This run uses the ASAP7 PDK with modified .lib files. The gates' delay, capacitance and power values were changed, so the results differ from those of the original ASAP7. The other PDK files (.lef, .gds, wire RC) are unchanged.

### src/rtl/bfsk_rom_reader.sv
// BFSK modulator front end: phase accumulator addresses a 64x8 sine ROM; each accepted bit yields SPS samples.
// Latency: issue cycle k -> sample_valid in k+2. Bits accepted only when idle or on a symbol's last sample.
module bfsk_rom_reader #(
  parameter int PHASE_W = 16,
  parameter int SPS     = 16
) (
  input  logic               clk,
  input  logic               rst_n,
  input  logic               enable,
  input  logic [PHASE_W-1:0] f0_word,
  input  logic [PHASE_W-1:0] f1_word,
  input  logic               bit_valid,
  input  logic               bit_data,
  output logic               bit_ready,
  output logic [5:0]         rom_addr,
  input  logic [7:0]         rom_data,
  output logic [7:0]         sample_out,
  output logic               sample_valid,
  output logic               busy,
  output logic               underrun
);

  localparam int CNT_W = $clog2(SPS);
  localparam logic [CNT_W-1:0] LAST = CNT_W'(SPS - 1);
  localparam logic [0:0] IDLE = 1'b0;
  localparam logic [0:0] SEND = 1'b1;

  logic [0:0]         state_q, state_d;
  logic [PHASE_W-1:0] phase_q, phase_d;
  logic [PHASE_W-1:0] sym_word_q, sym_word_d;
  logic [CNT_W-1:0]   count_q, count_d;
  logic               rd_vld_q, rd_vld_d;
  logic               sample_valid_q, sample_valid_d;
  logic [7:0]         sample_out_q, sample_out_d;
  logic               underrun_q, underrun_d;
  logic               accept;

  assign bit_ready = enable && ((state_q == IDLE) || (count_q == LAST));
  assign accept    = bit_valid && bit_ready;

  always_comb begin
    state_d        = state_q;
    phase_d        = phase_q;
    sym_word_d     = sym_word_q;
    count_d        = count_q;
    rd_vld_d       = 1'b0;
    sample_valid_d = rd_vld_q;
    sample_out_d   = sample_out_q;
    underrun_d     = 1'b0;

    if (!enable) begin
      // Abort drops the symbol and any samples still in the ROM pipeline.
      state_d        = IDLE;
      phase_d        = '0;
      count_d        = '0;
      sample_valid_d = 1'b0;
    end else begin
      if (rd_vld_q) sample_out_d = rom_data;
      if (state_q == IDLE) begin
        if (accept) begin
          state_d    = SEND;
          count_d    = '0;
          sym_word_d = bit_data ? f1_word : f0_word;
        end
      end else begin
        rd_vld_d = 1'b1;
        phase_d  = phase_q + sym_word_q;
        if (count_q == LAST) begin
          count_d = '0;
          if (accept) begin
            sym_word_d = bit_data ? f1_word : f0_word;
          end else begin
            state_d    = IDLE;
            underrun_d = 1'b1;
          end
        end else begin
          count_d = count_q + CNT_W'(1);
        end
      end
    end
  end

  always_ff @(posedge clk or negedge rst_n) begin
    if (!rst_n) begin
      state_q        <= IDLE;
      phase_q        <= '0;
      sym_word_q     <= '0;
      count_q        <= '0;
      rd_vld_q       <= 1'b0;
      sample_valid_q <= 1'b0;
      sample_out_q   <= 8'h00;
      underrun_q     <= 1'b0;
    end else begin
      state_q        <= state_d;
      phase_q        <= phase_d;
      sym_word_q     <= sym_word_d;
      count_q        <= count_d;
      rd_vld_q       <= rd_vld_d;
      sample_valid_q <= sample_valid_d;
      sample_out_q   <= sample_out_d;
      underrun_q     <= underrun_d;
    end
  end

  // Address follows the phase in IDLE too, so it also reads 0 straight out of reset.
  assign rom_addr     = phase_q[PHASE_W-1 -: 6];
  assign sample_out   = sample_out_q;
  assign sample_valid = sample_valid_q;
  assign underrun     = underrun_q;
  assign busy         = (state_q == SEND) || rd_vld_q || sample_valid_q;

endmodule

### config.mk
export PLATFORM = asap7
export DESIGN_NAME = bfsk_rom_reader
export DESIGN_NICKNAME = d
export VERILOG_FILES = /design/src/rtl/bfsk_rom_reader.sv
export SDC_FILE = /design/constraint.sdc
export NUM_CORES = 1
export LEC_CHECK = 0
export BUFFER_PORTS_ARGS = -buffer_cell BUFx2_ASAP7_75t_R
export CAP_MARGIN = 40
export CORE_ASPECT_RATIO = 1.75
export CORE_MARGIN = 1
export CORE_UTILIZATION = 55
export CORNER = TC
export DETAILED_ROUTE_END_ITERATION = 8
export GPL_TIMING_DRIVEN = 0
export PLACE_DENSITY = 0.77
export SLEW_MARGIN = 30
export SYNTH_ARGS = -nofsm -noshare
export SYNTH_HDL_FRONTEND = slang
export SYNTH_SLANG_ARGS = --single-unit
export TC_NLDM_LIB_FILES = /design/modified/asap7sc7p5t_AO_RVT_TT_nldm_211120.lib /design/modified/asap7sc7p5t_INVBUF_RVT_TT_nldm_220122.lib /design/modified/asap7sc7p5t_OA_RVT_TT_nldm_211120.lib /design/modified/asap7sc7p5t_SIMPLE_RVT_TT_nldm_211120.lib /design/modified/asap7sc7p5t_SEQ_RVT_TT_nldm_220123.lib
export TNS_END_PERCENT = 30
### constraint.sdc
# times in ps, capacitances in fF
create_clock -name clk -period 972 [get_ports clk]
set_clock_uncertainty 5 [all_clocks]
set_input_delay 48.6 -clock clk [delete_from_list [all_inputs] [get_ports clk]]
set_output_delay 48.6 -clock clk [all_outputs]
set_load 1 [all_outputs]
### asap7_excerpts/config.mk
# Some lines of asap7/config.mk
# A value set with ?= is a default, which the design's own settings replace.
export DONT_USE_CELLS          = *x1p*_ASAP7* *xp*_ASAP7*
export DONT_USE_CELLS          += SDF* ICG*
export IO_PLACER_H             ?= M4
export IO_PLACER_V             ?= M5
export MIN_ROUTING_LAYER       ?= M2
export MIN_CLK_ROUTING_LAYER   ?= M4
export MAX_ROUTING_LAYER       ?= M7
### asap7_excerpts/tech.lef
# Some lines of asap7/lef/asap7_tech_1x_201209.lef
LAYER M1
  TYPE ROUTING ;
  DIRECTION VERTICAL ;
  PITCH 0.036 ;
  WIDTH 0.018 ;
END M1
LAYER M2
  TYPE ROUTING ;
  DIRECTION HORIZONTAL ;
  WIDTH 0.018 ;
  PITCH 0.045 0.036 ;
END M2
LAYER M3
  TYPE ROUTING ;
  DIRECTION VERTICAL ;
  PITCH 0.036 ;
  WIDTH 0.018 ;
END M3
LAYER M4
  TYPE ROUTING ;
  DIRECTION HORIZONTAL ;
  PITCH 0.048 ;
  WIDTH 0.024 ;
END M4
LAYER M5
  TYPE ROUTING ;
  DIRECTION VERTICAL ;
  PITCH 0.048 ;
  WIDTH 0.024 ;
END M5
LAYER M6
  TYPE ROUTING ;
  DIRECTION HORIZONTAL ;
  PITCH 0.064 ;
  WIDTH 0.032 ;
END M6
LAYER M7
  TYPE ROUTING ;
  DIRECTION VERTICAL ;
  PITCH 0.064 ;
  WIDTH 0.032 ;
  TYPE ROUTING ;
  DIRECTION VERTICAL ;
END M7
# Some lines of asap7/lef/asap7sc7p5t_28_R_1x_220121a.lef
SITE asap7sc7p5t
  CLASS CORE ;
  SIZE 0.054 BY 0.270 ;
END asap7sc7p5t
### asap7_excerpts/setRC.tcl
# Some lines of asap7/setRC.tcl
# Resistance in kohm and capacitance in fF, per um of wire. Final timing uses extracted values instead.
set_layer_rc -layer M2 -resistance 4.62311E-02 -capacitance 1.84542E-01
set_layer_rc -layer M3 -resistance 3.63251E-02 -capacitance 1.53955E-01
set_layer_rc -layer M4 -resistance 2.03083E-02 -capacitance 1.89434E-01
set_layer_rc -layer M5 -resistance 1.93005E-02 -capacitance 1.71593E-01
set_layer_rc -layer M6 -resistance 1.18619E-02 -capacitance 1.76146E-01
set_layer_rc -layer M7 -resistance 1.25311E-02 -capacitance 1.47030E-01
set_wire_rc -signal -resistance 3.23151E-02 -capacitance 1.73323E-01
set_wire_rc -clock -resistance 5.13971E-02 -capacitance 1.44549E-01
### asap7_excerpts/modified/cells.lib
/* modified .lib: these are not the original PDK's values */
/* An excerpt, not the whole library; the values are the modified ones that the flow read. It holds,
   for a selection of cell families, the type with the most instances after synthesis. It also
   covers part of the worst setup path after synthesis. Some of that path's arcs have their delay
   table, with only the index points near the path's slews and loads. Where several tables fit an
   arc's edges, the slowest sets its delay; tables that set no delay on this path are left out. The
   other tables are samples, cut to their first index points. All files have the units and
   conditions of the first. Everything else is left out. */
/* /design/modified/asap7sc7p5t_AO_RVT_TT_nldm_211120.lib (modified) */
library (asap7sc7p5t_AO_RVT_TT_nldm_211120) {
  delay_model : table_lookup;
  capacitive_load_unit (1,ff);
  leakage_power_unit : "1pW";
  time_unit : "1ps";
  voltage_unit : "1V";
  input_threshold_pct_fall : 50;
  input_threshold_pct_rise : 50;
  nom_voltage : 0.7;
  output_threshold_pct_fall : 50;
  output_threshold_pct_rise : 50;
  slew_lower_threshold_pct_fall : 10;
  slew_lower_threshold_pct_rise : 10;
  slew_upper_threshold_pct_fall : 90;
  slew_upper_threshold_pct_rise : 90;
  lu_table_template (delay_template_7x7_x1) {
    variable_1 : input_net_transition;
    variable_2 : total_output_net_capacitance;
  }
  cell (AO21x1_ASAP7_75t_R) {
    area : 0.08748;
    pin (Y) {
      direction : output;
      function : "(A1 * A2) + (B)";
      timing () {
        related_pin : "B";
        timing_sense : positive_unate;
        timing_type : combinational;
        when : "(!A1 * A2)";
        cell_fall (delay_template_7x7_x1) {
          index_1 ("10, 20");
          index_2 ("0.72, 1.44, 2.88");
          values ( \
            "28.4553, 32.3918, 39.1817", \
            "31.7564, 35.6667, 42.4678" \
          );
        }
      }
    }
    pin (A1) {
      direction : input;
      capacitance : 0.722832;
      rise_capacitance : 0.722832;
      fall_capacitance : 0.711723;
    }
    pin (A2) {
      direction : input;
      capacitance : 0.741026;
      rise_capacitance : 0.741026;
      fall_capacitance : 0.740493;
    }
    pin (B) {
      direction : input;
      capacitance : 0.741958;
      rise_capacitance : 0.733863;
      fall_capacitance : 0.741958;
    }
  }
  cell (AOI21x1_ASAP7_75t_R) {
    area : 0.11664;
    leakage_power () {
      value : 151.081;
    }
    pin (Y) {
      direction : output;
      function : "(!A1 * !B) + (!A2 * !B)";
    }
    pin (A1) {
      direction : input;
      capacitance : 1.44628;
      rise_capacitance : 1.42848;
      fall_capacitance : 1.44628;
    }
    pin (A2) {
      direction : input;
      capacitance : 1.25228;
      rise_capacitance : 1.25228;
      fall_capacitance : 1.2512;
    }
    pin (B) {
      direction : input;
      capacitance : 1.47468;
      rise_capacitance : 1.47468;
      fall_capacitance : 1.47212;
    }
  }
}
/* /design/modified/asap7sc7p5t_INVBUF_RVT_TT_nldm_220122.lib (modified) */
library (asap7sc7p5t_INVBUF_RVT_TT_nldm_211120) {
  lu_table_template (delay_template_7x7_x1) {
    variable_1 : input_net_transition;
    variable_2 : total_output_net_capacitance;
  }
  cell (BUFx2_ASAP7_75t_R) {
    area : 0.0729;
    leakage_power () {
      value : 115.962;
    }
    pin (Y) {
      direction : output;
      function : "A";
      timing () {
        related_pin : "A";
        timing_sense : positive_unate;
        timing_type : combinational;
        cell_rise (delay_template_7x7_x1) {
          index_1 ("5, 10, 20");
          index_2 ("1.44, 2.88");
          values ( \
            "21.7667, 26.0283", \
            "24.0515, 28.2236", \
            "28.2038, 32.404" \
          );
        }
      }
    }
    pin (A) {
      direction : input;
      capacitance : 0.753333;
      rise_capacitance : 0.753333;
      fall_capacitance : 0.753264;
    }
  }
  cell (INVx1_ASAP7_75t_R) {
    area : 0.04374;
    leakage_power () {
      value : 85.4352;
    }
    pin (Y) {
      direction : output;
      function : "!A";
      timing () {
        related_pin : "A";
        timing_sense : negative_unate;
        timing_type : combinational;
        cell_rise (delay_template_7x7_x1) {
          index_1 ("5, 10");
          index_2 ("0.72, 1.44, 2.88");
          values ( \
            "9.39372, 13.3841, 21.1827", \
            "11.8311, 15.7976, 23.5455" \
          );
        }
      }
    }
    pin (A) {
      direction : input;
      capacitance : 0.712917;
      rise_capacitance : 0.712917;
      fall_capacitance : 0.712594;
    }
  }
}
/* /design/modified/asap7sc7p5t_OA_RVT_TT_nldm_211120.lib (modified) */
library (asap7sc7p5t_OA_RVT_TT_nldm_211120) {
  lu_table_template (delay_template_7x7_x1) {
    variable_1 : input_net_transition;
    variable_2 : total_output_net_capacitance;
  }
  power_lut_template (power_template_7x7_x1) {
    variable_1 : input_transition_time;
    variable_2 : total_output_net_capacitance;
  }
  cell (OA211x2_ASAP7_75t_R) {
    area : 0.11664;
    leakage_power () {
      value : 202.811;
    }
    pin (Y) {
      direction : output;
      function : "(A1 * B * C) + (A2 * B * C)";
      internal_power () {
        related_pin : "C";
        when : "(!A1 * A2 * B)";
        rise_power (power_template_7x7_x1) {
          index_1 ("5, 10, 20");
          index_2 ("1.44, 2.88");
          values ( \
            "0.189749, 0.195982", \
            "0.187762, 0.194135", \
            "0.186346, 0.19223" \
          );
        }
      }
    }
    pin (A1) {
      direction : input;
      capacitance : 0.673567;
      rise_capacitance : 0.66671;
      fall_capacitance : 0.673567;
    }
    pin (A2) {
      direction : input;
      capacitance : 0.713333;
      rise_capacitance : 0.712978;
      fall_capacitance : 0.713333;
    }
    pin (B) {
      direction : input;
      capacitance : 0.543461;
      rise_capacitance : 0.543461;
      fall_capacitance : 0.534818;
    }
    pin (C) {
      direction : input;
      capacitance : 0.558147;
      rise_capacitance : 0.558147;
      fall_capacitance : 0.546281;
    }
  }
  cell (OAI21x1_ASAP7_75t_R) {
    area : 0.11664;
    pin (Y) {
      direction : output;
      function : "(!A1 * !A2) + (!B)";
      timing () {
        related_pin : "A2";
        timing_sense : negative_unate;
        timing_type : combinational;
        cell_rise (delay_template_7x7_x1) {
          index_1 ("20, 40, 80, 160");
          index_2 ("0.72, 1.44");
          values ( \
            "17.1315, 20.8225", \
            "21.5028, 25.9084", \
            "27.7155, 33.0939", \
            "36.2959, 43.6615" \
          );
        }
      }
    }
    pin (A1) {
      direction : input;
      capacitance : 1.53511;
      rise_capacitance : 1.53511;
      fall_capacitance : 1.51393;
    }
    pin (A2) {
      direction : input;
      capacitance : 1.31445;
      rise_capacitance : 1.31445;
      fall_capacitance : 1.31434;
    }
    pin (B) {
      direction : input;
      capacitance : 1.72595;
      rise_capacitance : 1.723;
      fall_capacitance : 1.72595;
    }
  }
}
/* /design/modified/asap7sc7p5t_SIMPLE_RVT_TT_nldm_211120.lib (modified) */
library (asap7sc7p5t_SIMPLE_RVT_TT_nldm_211120) {
  lu_table_template (delay_template_7x7_x1) {
    variable_1 : input_net_transition;
    variable_2 : total_output_net_capacitance;
  }
  power_lut_template (power_template_7x7_x1) {
    variable_1 : input_transition_time;
    variable_2 : total_output_net_capacitance;
  }
  cell (AND2x2_ASAP7_75t_R) {
    area : 0.08748;
    leakage_power () {
      value : 166.262;
    }
    pin (Y) {
      direction : output;
      function : "(A * B)";
    }
    pin (A) {
      direction : input;
      capacitance : 0.628324;
      rise_capacitance : 0.628324;
      fall_capacitance : 0.611134;
    }
    pin (B) {
      direction : input;
      capacitance : 0.684219;
      rise_capacitance : 0.683832;
      fall_capacitance : 0.684219;
    }
  }
  cell (AND3x1_ASAP7_75t_R) {
    area : 0.08748;
    pin (Y) {
      direction : output;
      function : "(A * B * C)";
      timing () {
        related_pin : "B";
        timing_sense : positive_unate;
        timing_type : combinational;
        cell_rise (delay_template_7x7_x1) {
          index_1 ("20, 40");
          index_2 ("0.72, 1.44, 2.88");
          values ( \
            "28.7345, 32.7868, 39.8102", \
            "32.9788, 37.17, 44.3004" \
          );
        }
      }
    }
    pin (A) {
      direction : input;
      capacitance : 0.766682;
      rise_capacitance : 0.765833;
      fall_capacitance : 0.766682;
    }
    pin (B) {
      direction : input;
      capacitance : 0.71892;
      rise_capacitance : 0.71892;
      fall_capacitance : 0.703431;
    }
    pin (C) {
      direction : input;
      capacitance : 0.717977;
      rise_capacitance : 0.717977;
      fall_capacitance : 0.70106;
    }
  }
  cell (FAx1_ASAP7_75t_R) {
    area : 0.20412;
    pin (CON) {
      direction : output;
      function : "(!A * !B) + (!A * !CI) + (!B * !CI)";
      timing () {
        related_pin : "CI";
        timing_sense : negative_unate;
        timing_type : combinational;
        when : "(A * !B)";
        cell_fall (delay_template_7x7_x1) {
          index_1 ("40, 80");
          index_2 ("1.44, 2.88, 5.76");
          values ( \
            "44.5183, 57.2457, 82.3721", \
            "58.1226, 75.0804, 102.873" \
          );
        }
      }
    }
    pin (SN) {
      direction : output;
      function : "(A * B * !CI) + (A * !B * CI) + (!A * B * CI) + (!A * !B * !CI)";
    }
    pin (A) {
      direction : input;
      capacitance : 2.44813;
      rise_capacitance : 2.44321;
      fall_capacitance : 2.44813;
    }
    pin (B) {
      direction : input;
      capacitance : 2.67559;
      rise_capacitance : 2.67445;
      fall_capacitance : 2.67559;
    }
    pin (CI) {
      direction : input;
      capacitance : 2.00258;
      rise_capacitance : 1.99968;
      fall_capacitance : 2.00258;
    }
  }
  cell (MAJx2_ASAP7_75t_R) {
    area : 0.13122;
    leakage_power () {
      value : 204.507;
    }
    pin (Y) {
      direction : output;
      function : "(A * B) + (A * C) + (B * C)";
    }
    pin (A) {
      direction : input;
      capacitance : 0.800808;
      rise_capacitance : 0.80032;
      fall_capacitance : 0.800808;
    }
    pin (B) {
      direction : input;
      capacitance : 1.51113;
      rise_capacitance : 1.49915;
      fall_capacitance : 1.51113;
    }
    pin (C) {
      direction : input;
      capacitance : 1.28507;
      rise_capacitance : 1.28507;
      fall_capacitance : 1.28396;
    }
  }
  cell (NAND2x1_ASAP7_75t_R) {
    area : 0.08748;
    leakage_power () {
      value : 101.271;
    }
    pin (Y) {
      direction : output;
      function : "(!A) + (!B)";
      timing () {
        related_pin : "A";
        timing_sense : negative_unate;
        timing_type : combinational;
        cell_rise (delay_template_7x7_x1) {
          index_1 ("5, 10, 20");
          index_2 ("0.72, 1.44");
          values ( \
            "15.1506, 19.4783", \
            "17.655, 22.1248", \
            "22.996, 27.3816" \
          );
        }
      }
      internal_power () {
        related_pin : "B";
        rise_power (power_template_7x7_x1) {
          index_1 ("5, 10");
          index_2 ("0.72, 1.44");
          values ( \
            "0.224918, 0.233865", \
            "0.21607, 0.22308" \
          );
        }
      }
    }
    pin (A) {
      direction : input;
      capacitance : 1.28724;
      rise_capacitance : 1.28724;
      fall_capacitance : 1.24016;
    }
    pin (B) {
      direction : input;
      capacitance : 1.28743;
      rise_capacitance : 1.2855;
      fall_capacitance : 1.28743;
    }
  }
  cell (NOR2x1_ASAP7_75t_R) {
    area : 0.08748;
    leakage_power () {
      value : 89.4485;
    }
    pin (Y) {
      direction : output;
      function : "(!A * !B)";
      timing () {
        related_pin : "B";
        timing_sense : negative_unate;
        timing_type : combinational;
        cell_rise (delay_template_7x7_x1) {
          index_1 ("80, 160");
          index_2 ("0.72, 1.44, 2.88");
          values ( \
            "36.6166, 48.4987, 66.7935", \
            "46.4898, 62.342, 87.2388" \
          );
        }
      }
    }
    pin (A) {
      direction : input;
      capacitance : 1.13154;
      rise_capacitance : 1.08903;
      fall_capacitance : 1.13154;
    }
    pin (B) {
      direction : input;
      capacitance : 1.14941;
      rise_capacitance : 1.14941;
      fall_capacitance : 1.14662;
    }
  }
  cell (OR3x1_ASAP7_75t_R) {
    area : 0.08748;
    leakage_power () {
      value : 159.046;
    }
    pin (Y) {
      direction : output;
      function : "(A) + (B) + (C)";
      timing () {
        related_pin : "A";
        timing_sense : positive_unate;
        timing_type : combinational;
        cell_rise (delay_template_7x7_x1) {
          index_1 ("5, 10");
          index_2 ("0.72, 1.44");
          values ( \
            "14.5021, 17.8378", \
            "16.3286, 19.658" \
          );
        }
      }
    }
    pin (A) {
      direction : input;
      capacitance : 0.627;
      rise_capacitance : 0.627;
      fall_capacitance : 0.624777;
    }
    pin (B) {
      direction : input;
      capacitance : 0.586246;
      rise_capacitance : 0.574248;
      fall_capacitance : 0.586246;
    }
    pin (C) {
      direction : input;
      capacitance : 0.586549;
      rise_capacitance : 0.573431;
      fall_capacitance : 0.586549;
    }
  }
  cell (TIEHIx1_ASAP7_75t_R) {
    area : 0.04374;
    leakage_power () {
      value : 1.3854;
    }
    pin (H) {
      direction : output;
      function : "1";
    }
  }
  cell (XNOR2x1_ASAP7_75t_R) {
    area : 0.17496;
    pin (Y) {
      direction : output;
      function : "(A * B) + (!A * !B)";
      timing () {
        related_pin : "B";
        timing_sense : positive_unate;
        timing_type : combinational;
        when : "A";
        cell_fall (delay_template_7x7_x1) {
          index_1 ("20, 40");
          index_2 ("1.44, 2.88");
          values ( \
            "38.1833, 44.9424", \
            "47.067, 53.9649" \
          );
        }
      }
    }
    pin (A) {
      direction : input;
      capacitance : 1.85386;
      rise_capacitance : 1.81336;
      fall_capacitance : 1.85386;
    }
    pin (B) {
      direction : input;
      capacitance : 1.84995;
      rise_capacitance : 1.83664;
      fall_capacitance : 1.84995;
    }
  }
  cell (XOR2x2_ASAP7_75t_R) {
    area : 0.16038;
    leakage_power () {
      value : 215.365;
    }
    pin (Y) {
      direction : output;
      function : "(A * !B) + (!A * B)";
    }
    pin (A) {
      direction : input;
      capacitance : 1.12342;
      rise_capacitance : 1.02376;
      fall_capacitance : 1.12342;
    }
    pin (B) {
      direction : input;
      capacitance : 1.18588;
      rise_capacitance : 1.18588;
      fall_capacitance : 1.17649;
    }
  }
}
/* /design/modified/asap7sc7p5t_SEQ_RVT_TT_nldm_220123.lib (modified) */
library (asap7sc7p5t_SEQ_RVT_TT_nldm_220123) {
  lu_table_template (delay_template_7x7) {
    variable_1 : input_net_transition;
    variable_2 : total_output_net_capacitance;
  }
  power_lut_template (passive_power_template_7x1) {
    variable_1 : input_transition_time;
  }
  cell (DFFASRHQNx1_ASAP7_75t_R) {
    area : 0.37908;
    leakage_power () {
      value : 274.127;
    }
    pin (QN) {
      direction : output;
      function : "IQN";
      timing () {
        related_pin : "CLK";
        timing_sense : non_unate;
        timing_type : rising_edge;
        cell_fall (delay_template_7x7) {
          index_1 ("5, 10");
          index_2 ("1.44, 2.88, 5.76");
          values ( \
            "90.1062, 104.185, 125", \
            "92.7797, 106.865, 127.68" \
          );
        }
      }
    }
    pin (CLK) {
      direction : input;
      capacitance : 0.666575;
      rise_capacitance : 0.666575;
      fall_capacitance : 0.663978;
      internal_power () {
        when : "(!D * !RESETN * !SETN * !QN)";
        rise_power (passive_power_template_7x1) {
          index_1 ("5, 10, 20");
          values ( \
            "0.360469, 0.356546, 0.349958" \
          );
        }
      }
    }
    pin (D) {
      direction : input;
      capacitance : 0.808818;
      rise_capacitance : 0.808818;
      fall_capacitance : 0.804607;
    }
    pin (RESETN) {
      direction : input;
      capacitance : 1.0653;
      rise_capacitance : 1.0653;
      fall_capacitance : 1.06175;
    }
    pin (SETN) {
      direction : input;
      capacitance : 1.55441;
      rise_capacitance : 1.55123;
      fall_capacitance : 1.55441;
    }
    ff (IQN,IQNN) {
      clear : "!SETN";
      clocked_on : "CLK";
      next_state : "!D";
      preset : "!RESETN";
    }
  }
}
The following results are with the modified .lib, not the original.
Cells and area after synthesis, for the excerpt's cell types
Cells by type
  DFFASRHQNx1: count 48, area of all instances 18.196 um2
  INVx1: count 45, area of all instances 1.968 um2
  NAND2x1: count 35, area of all instances 3.062 um2
  OA211x2: count 26, area of all instances 3.033 um2
  OR3x1: count 24, area of all instances 2.100 um2
  AOI21x1: count 22, area of all instances 2.566 um2
  NOR2x1: count 22, area of all instances 1.925 um2
  BUFx2: count 17, area of all instances 1.239 um2
  AND2x2: count 14, area of all instances 1.225 um2
  XOR2x2: count 13, area of all instances 2.085 um2
  AO21x1: count 12, area of all instances 1.050 um2
  OAI21x1: count 11, area of all instances 1.283 um2
  MAJx2: count 8, area of all instances 1.050 um2
  AND3x1: count 8, area of all instances 0.700 um2
  XNOR2x1: count 3, area of all instances 0.525 um2
  FAx1: count 1, area of all instances 0.204 um2
  TIEHIx1: count 1, area of all instances 0.044 um2
  other types (20): count 54, area of all instances 6.969 um2
  all cells: count 364, area of all instances 49.222 um2

Cell delays on the worst setup path before layout
No wires, ideal clock.
Start of the path
  path type: register to register
  launch clock arrival: 0.0 ps
Arcs
  DFFASRHQNx1: arc CLK to QN, transitions rise to fall, slew at the input 0.0 ps, output load 5.25 fF, cell delay 118.6 ps
  NOR2x1: arc B to Y, transitions fall to rise, slew at the input 82.4 ps, output load 2.00 fF, cell delay 56.1 ps
  FAx1: arc CI to CON, transitions rise to fall, slew at the input 70.5 ps, output load 2.30 fF, cell delay 64.5 ps
  MAJx2: arc C to Y, transitions fall to fall, slew at the input 79.2 ps, output load 0.74 fF, cell delay 64.0 ps
  AO21x1: arc B to Y, transitions fall to fall, slew at the input 18.7 ps, output load 1.95 fF, cell delay 37.7 ps
  AO21x1: arc A1 to Y, transitions fall to fall, slew at the input 25.3 ps, output load 4.88 fF, cell delay 52.8 ps
  OA211x2: arc A1 to Y, transitions fall to fall, slew at the input 47.3 ps, output load 1.85 fF, cell delay 51.8 ps
  XNOR2x1: arc B to Y, transitions fall to fall, slew at the input 20.6 ps, output load 1.90 fF, cell delay 40.6 ps
  OAI21x1: arc A2 to Y, transitions fall to rise, slew at the input 46.7 ps, output load 0.72 fF, cell delay 22.5 ps
  AND3x1: arc B to Y, transitions rise to rise, slew at the input 29.9 ps, output load 0.81 fF, cell delay 31.4 ps
At the end point
  data arrival time: 540.0 ps
  required time: 928.8 ps
  path slack: 388.8 ps

The following results are with the modified .lib, not the original.
==> flow_summary_export.csv <==
group,metric,value,unit
routing,via_count,3706,
worst_setup_path,crit_top_cell,"AO21x1",
clock_tree,cts_root_buffer,"BUFx4",
sta,fmax,1620,MHz
placement,portBuffers,61,
yosys,synthXorXnorAreaFrac,9.21,%
floorplan,chipWidth,9.15,um
grt,grt_pass1_vias,3684,
sta,relSlewSlack,48.9,%
yosys,synth_area,49.2,um^2
clock_tree,path_clk_slew,46,ps
worst_setup_path,crit_fanout,5,
finish,area_growth_syn_to_layout,28.6,%
yosys,synth.largest_area_cell,"DFFASRHQNx1",
worst_setup_path,r2r-start,"sym_word_q[0]",
yosys,synth_comb_area_leader,"compound AO/OA/AOI/OAI gates",
routing,via_per_inst,5.97,
yosys,synth-simple-area-share,21.5,%
yosys,postSynthCellCount,364,
grt,grt_max_degree,26,
finish,fin_nets,574,
finish,postLayoutCoreUtil,72.0,%
worst_setup_path,endpoint_kind,"register",
sta,rsz0062_at_grt,"false",
yosys,yosys-top-cells-area,"DFFASRHQNx1 37%, NAND2x1 6.2%, OA211x2 6.2%",
worst_setup_path,crit_path_max_incr_delay,142,ps
yosys,synth-async-reset-ratio,100,%
clock_tree,clockBufferDepth,2,
worst_setup_path,regToRegEndpoint,"phase_q[12]",
clock_tree,cts_resized,0,
placement,gp_congestion,0.539,
grt,grt_use_total,9.65,%
worst_setup_path,worstPathCellList,"NOR2x1, FAx1, MAJx2, AO21x1, AO21x1, OA211x2, XNOR2x1, OAI21x1, AND3x1",
worst_setup_path,critical_path_class,"reg2reg",
yosys,synth_ff_type,"DFFASRHQNx1",
floorplan,rows,46,
sta,period_share,63.6,%
routing,ant_nets,0,
pwr,vdd_drop_max,1.63,mV
floorplan,die_h,14.5,um
routing,first_iter_violations,71,
clock_tree,cts_tree,"done",
yosys,synth_compound_area_share,22.2,%
sta,worstMarginPinSlew,164,ps
yosys,avgSynthCellArea,0.135,um^2
routing,wirelength,997,um
worst_setup_path,crit_start,"sym_word_q[0]",
grt,grt_overflow,0,
yosys,yosysMostFrequentCell,"DFFASRHQNx1",
finish,layout-drive-gt1-share,44.6,%
routing,wire_per_inst,1.61,um
clock_tree,worstSkewPairLatency,85,ps
yosys,synth_common_cells,"48 x DFFASRHQNx1, 45 x INVx1, 35 x NAND2x1",
yosys,synthAdderAreaFrac,2.55,%
sta,final_max_slew_viol_count,0,
worst_setup_path,reg2reg_depth,9,
hold_path,worstHoldPathType,"in2reg",
clock_tree,cts_setup_buffers,0,
worst_setup_path,cp.depth,9,
clock_tree,numClockSinks,48,
finish,n_antenna_cell,0,
worst_setup_path,r2r_setup_slack,354,ps
worst_setup_path,critPathRequiredTime,1026,ps
worst_setup_path,slowest_stage,"DFFASRHQNx1",
floorplan,core-area,87.9,um^2
status,status,"complete, no violations",
grt,grt_pass1_wl,1.65,mm
clock_tree,cts-hold-fix-buffers,47,
yosys,yosysWarnings,1,
floorplan,start_util,56.0,%
pwr,leakage,48.5,nW
routing,drc,0,
clock_tree,htreeDepth,2,
sta,period_minus_slack,618,ps
sta,setup_tns,0,ps
worst_setup_path,start_kind,"register",
sta,setup_viol,0,
worst_setup_path,critPathTopFamily,"compound AO/OA/AOI/OAI gates",
pwr,p_per_area,5000,mW/mm^2
worst_setup_path,cp-endpoint,"phase_q[12]",
yosys,netlist.area_leader.share,37.0,%
job,cap_violations,0,
floorplan,ios,63,
sta,hold_viol_final,0,
yosys,yosys_register_bits,48,
worst_setup_path,critPathBufInv,0,
clock_tree,cts_made_buffers,5,
yosys,ys_types,37,
yosys,synth_seq_area_share,37.0,%
finish,n_fill_cell,482,
worst_setup_path,cp.arrival,672,ps
routing,dr.pass1.iters,4,
floorplan,die_area,133,um^2
placement,hpwl,786,um
[cells in the final DEF (no fill, tap or decap), drive strengths merged, types with 15 or more instances in the layout]
master     Yosys  layout
AOI21         22      22
BUF           22     137
DFFASRHQN     48      48
INV           46      49
NAND2         35      35
NOR2          22      22
OA211         26      26
OR3           24      24
TIEHI          1      48
XNOR2         15      15
[flip-flops by register name (all words and copies together) (netlist names)]
register and count:
count_q 4, underrun 1, rd_vld_q 1, state_q 1, sample_valid 1, phase_q 16
sym_word_q 16, sample_out 8
[cells by family after synthesis]
logic type      Yosys count
simple gates            118
compound gates           92
buf+inv                  68
flops                    48
xor+xnor                 28
fa+ha+maj                 9
other cells               1
[layer usage]
layer	up-vias	wire, um	track usage, %
M7	-	0	0
M3	167	592	23.9
M6	0	0	0
M5	0	29	2.89
M4	28	61	2.54
M1	1487	-	-
M2	2024	313	16.8
[power by group]
group | total (W) | switching, W | internal [W]
Combinational | 0.000167 | 0.0000787 | 0.0000885
Clock | 0.0000434 | 0.0000281 | 0.0000153
Sequential | 0.000106 | 0.0000213 | 0.0000848
[worst min-delay path by stage]
stage                start              to  slack [ps]  cells after the start
6_report       f1_word[12]  sym_word_q[12]           2                      4
5_1_grt         f1_word[7]   sym_word_q[7]         0.6                      4
4_1_cts        f1_word[12]  sym_word_q[12]         0.6                      4
3_5_place_dp         rst_n     phase_q[13]          39                      1
3_3_place_gp   rom_data[2]   sample_out[2]          77                      2
2_1_floorplan        rst_n      count_q[0]          11                      0
[through the flow]
stage,instance area (um^2),power (W),setup slack (ps),std cells,hold WS (ps)
3_3_place_gp,58.4,0.000269,363,564,76.6
3_5_place_dp,59.0,0.000272,360,566,39.3
2_1_floorplan,51.3,0.000246,389,411,10.8
4_1_cts,63.3,0.000318,354,621,0.557
6_report,63.3,0.000317,354,621,2.19
5_1_grt,63.3,0.000327,332,621,0.552
[worst register-to-register path, stage delays in order, from the launching register on]
cell	delay, ps
DFFASRHQNx1	142
NOR2x1	58
FAx1	70
MAJx2	66
AO21x1	39
AO21x1	57
OA211x2	56
XNOR2x1	41
OAI21x1	24
AND3x1	33
[area by class of cell]
type                       instances  area (um^2)  share of cell area [%]
buffer                            22         1.68                    2.65
clock buffer                       5        0.510                   0.806
clock inverter                     3        0.321                   0.507
inverter                          46         2.03                    3.20
multi-input combinational        247         27.3                    43.1
sequential                        48         18.2                    28.8
tap                               92         2.68                    4.24
tie                               48         2.10                    3.32
timing repair buffer             110         8.49                    13.4
Note: power is estimated with default switching activity, not from simulation.
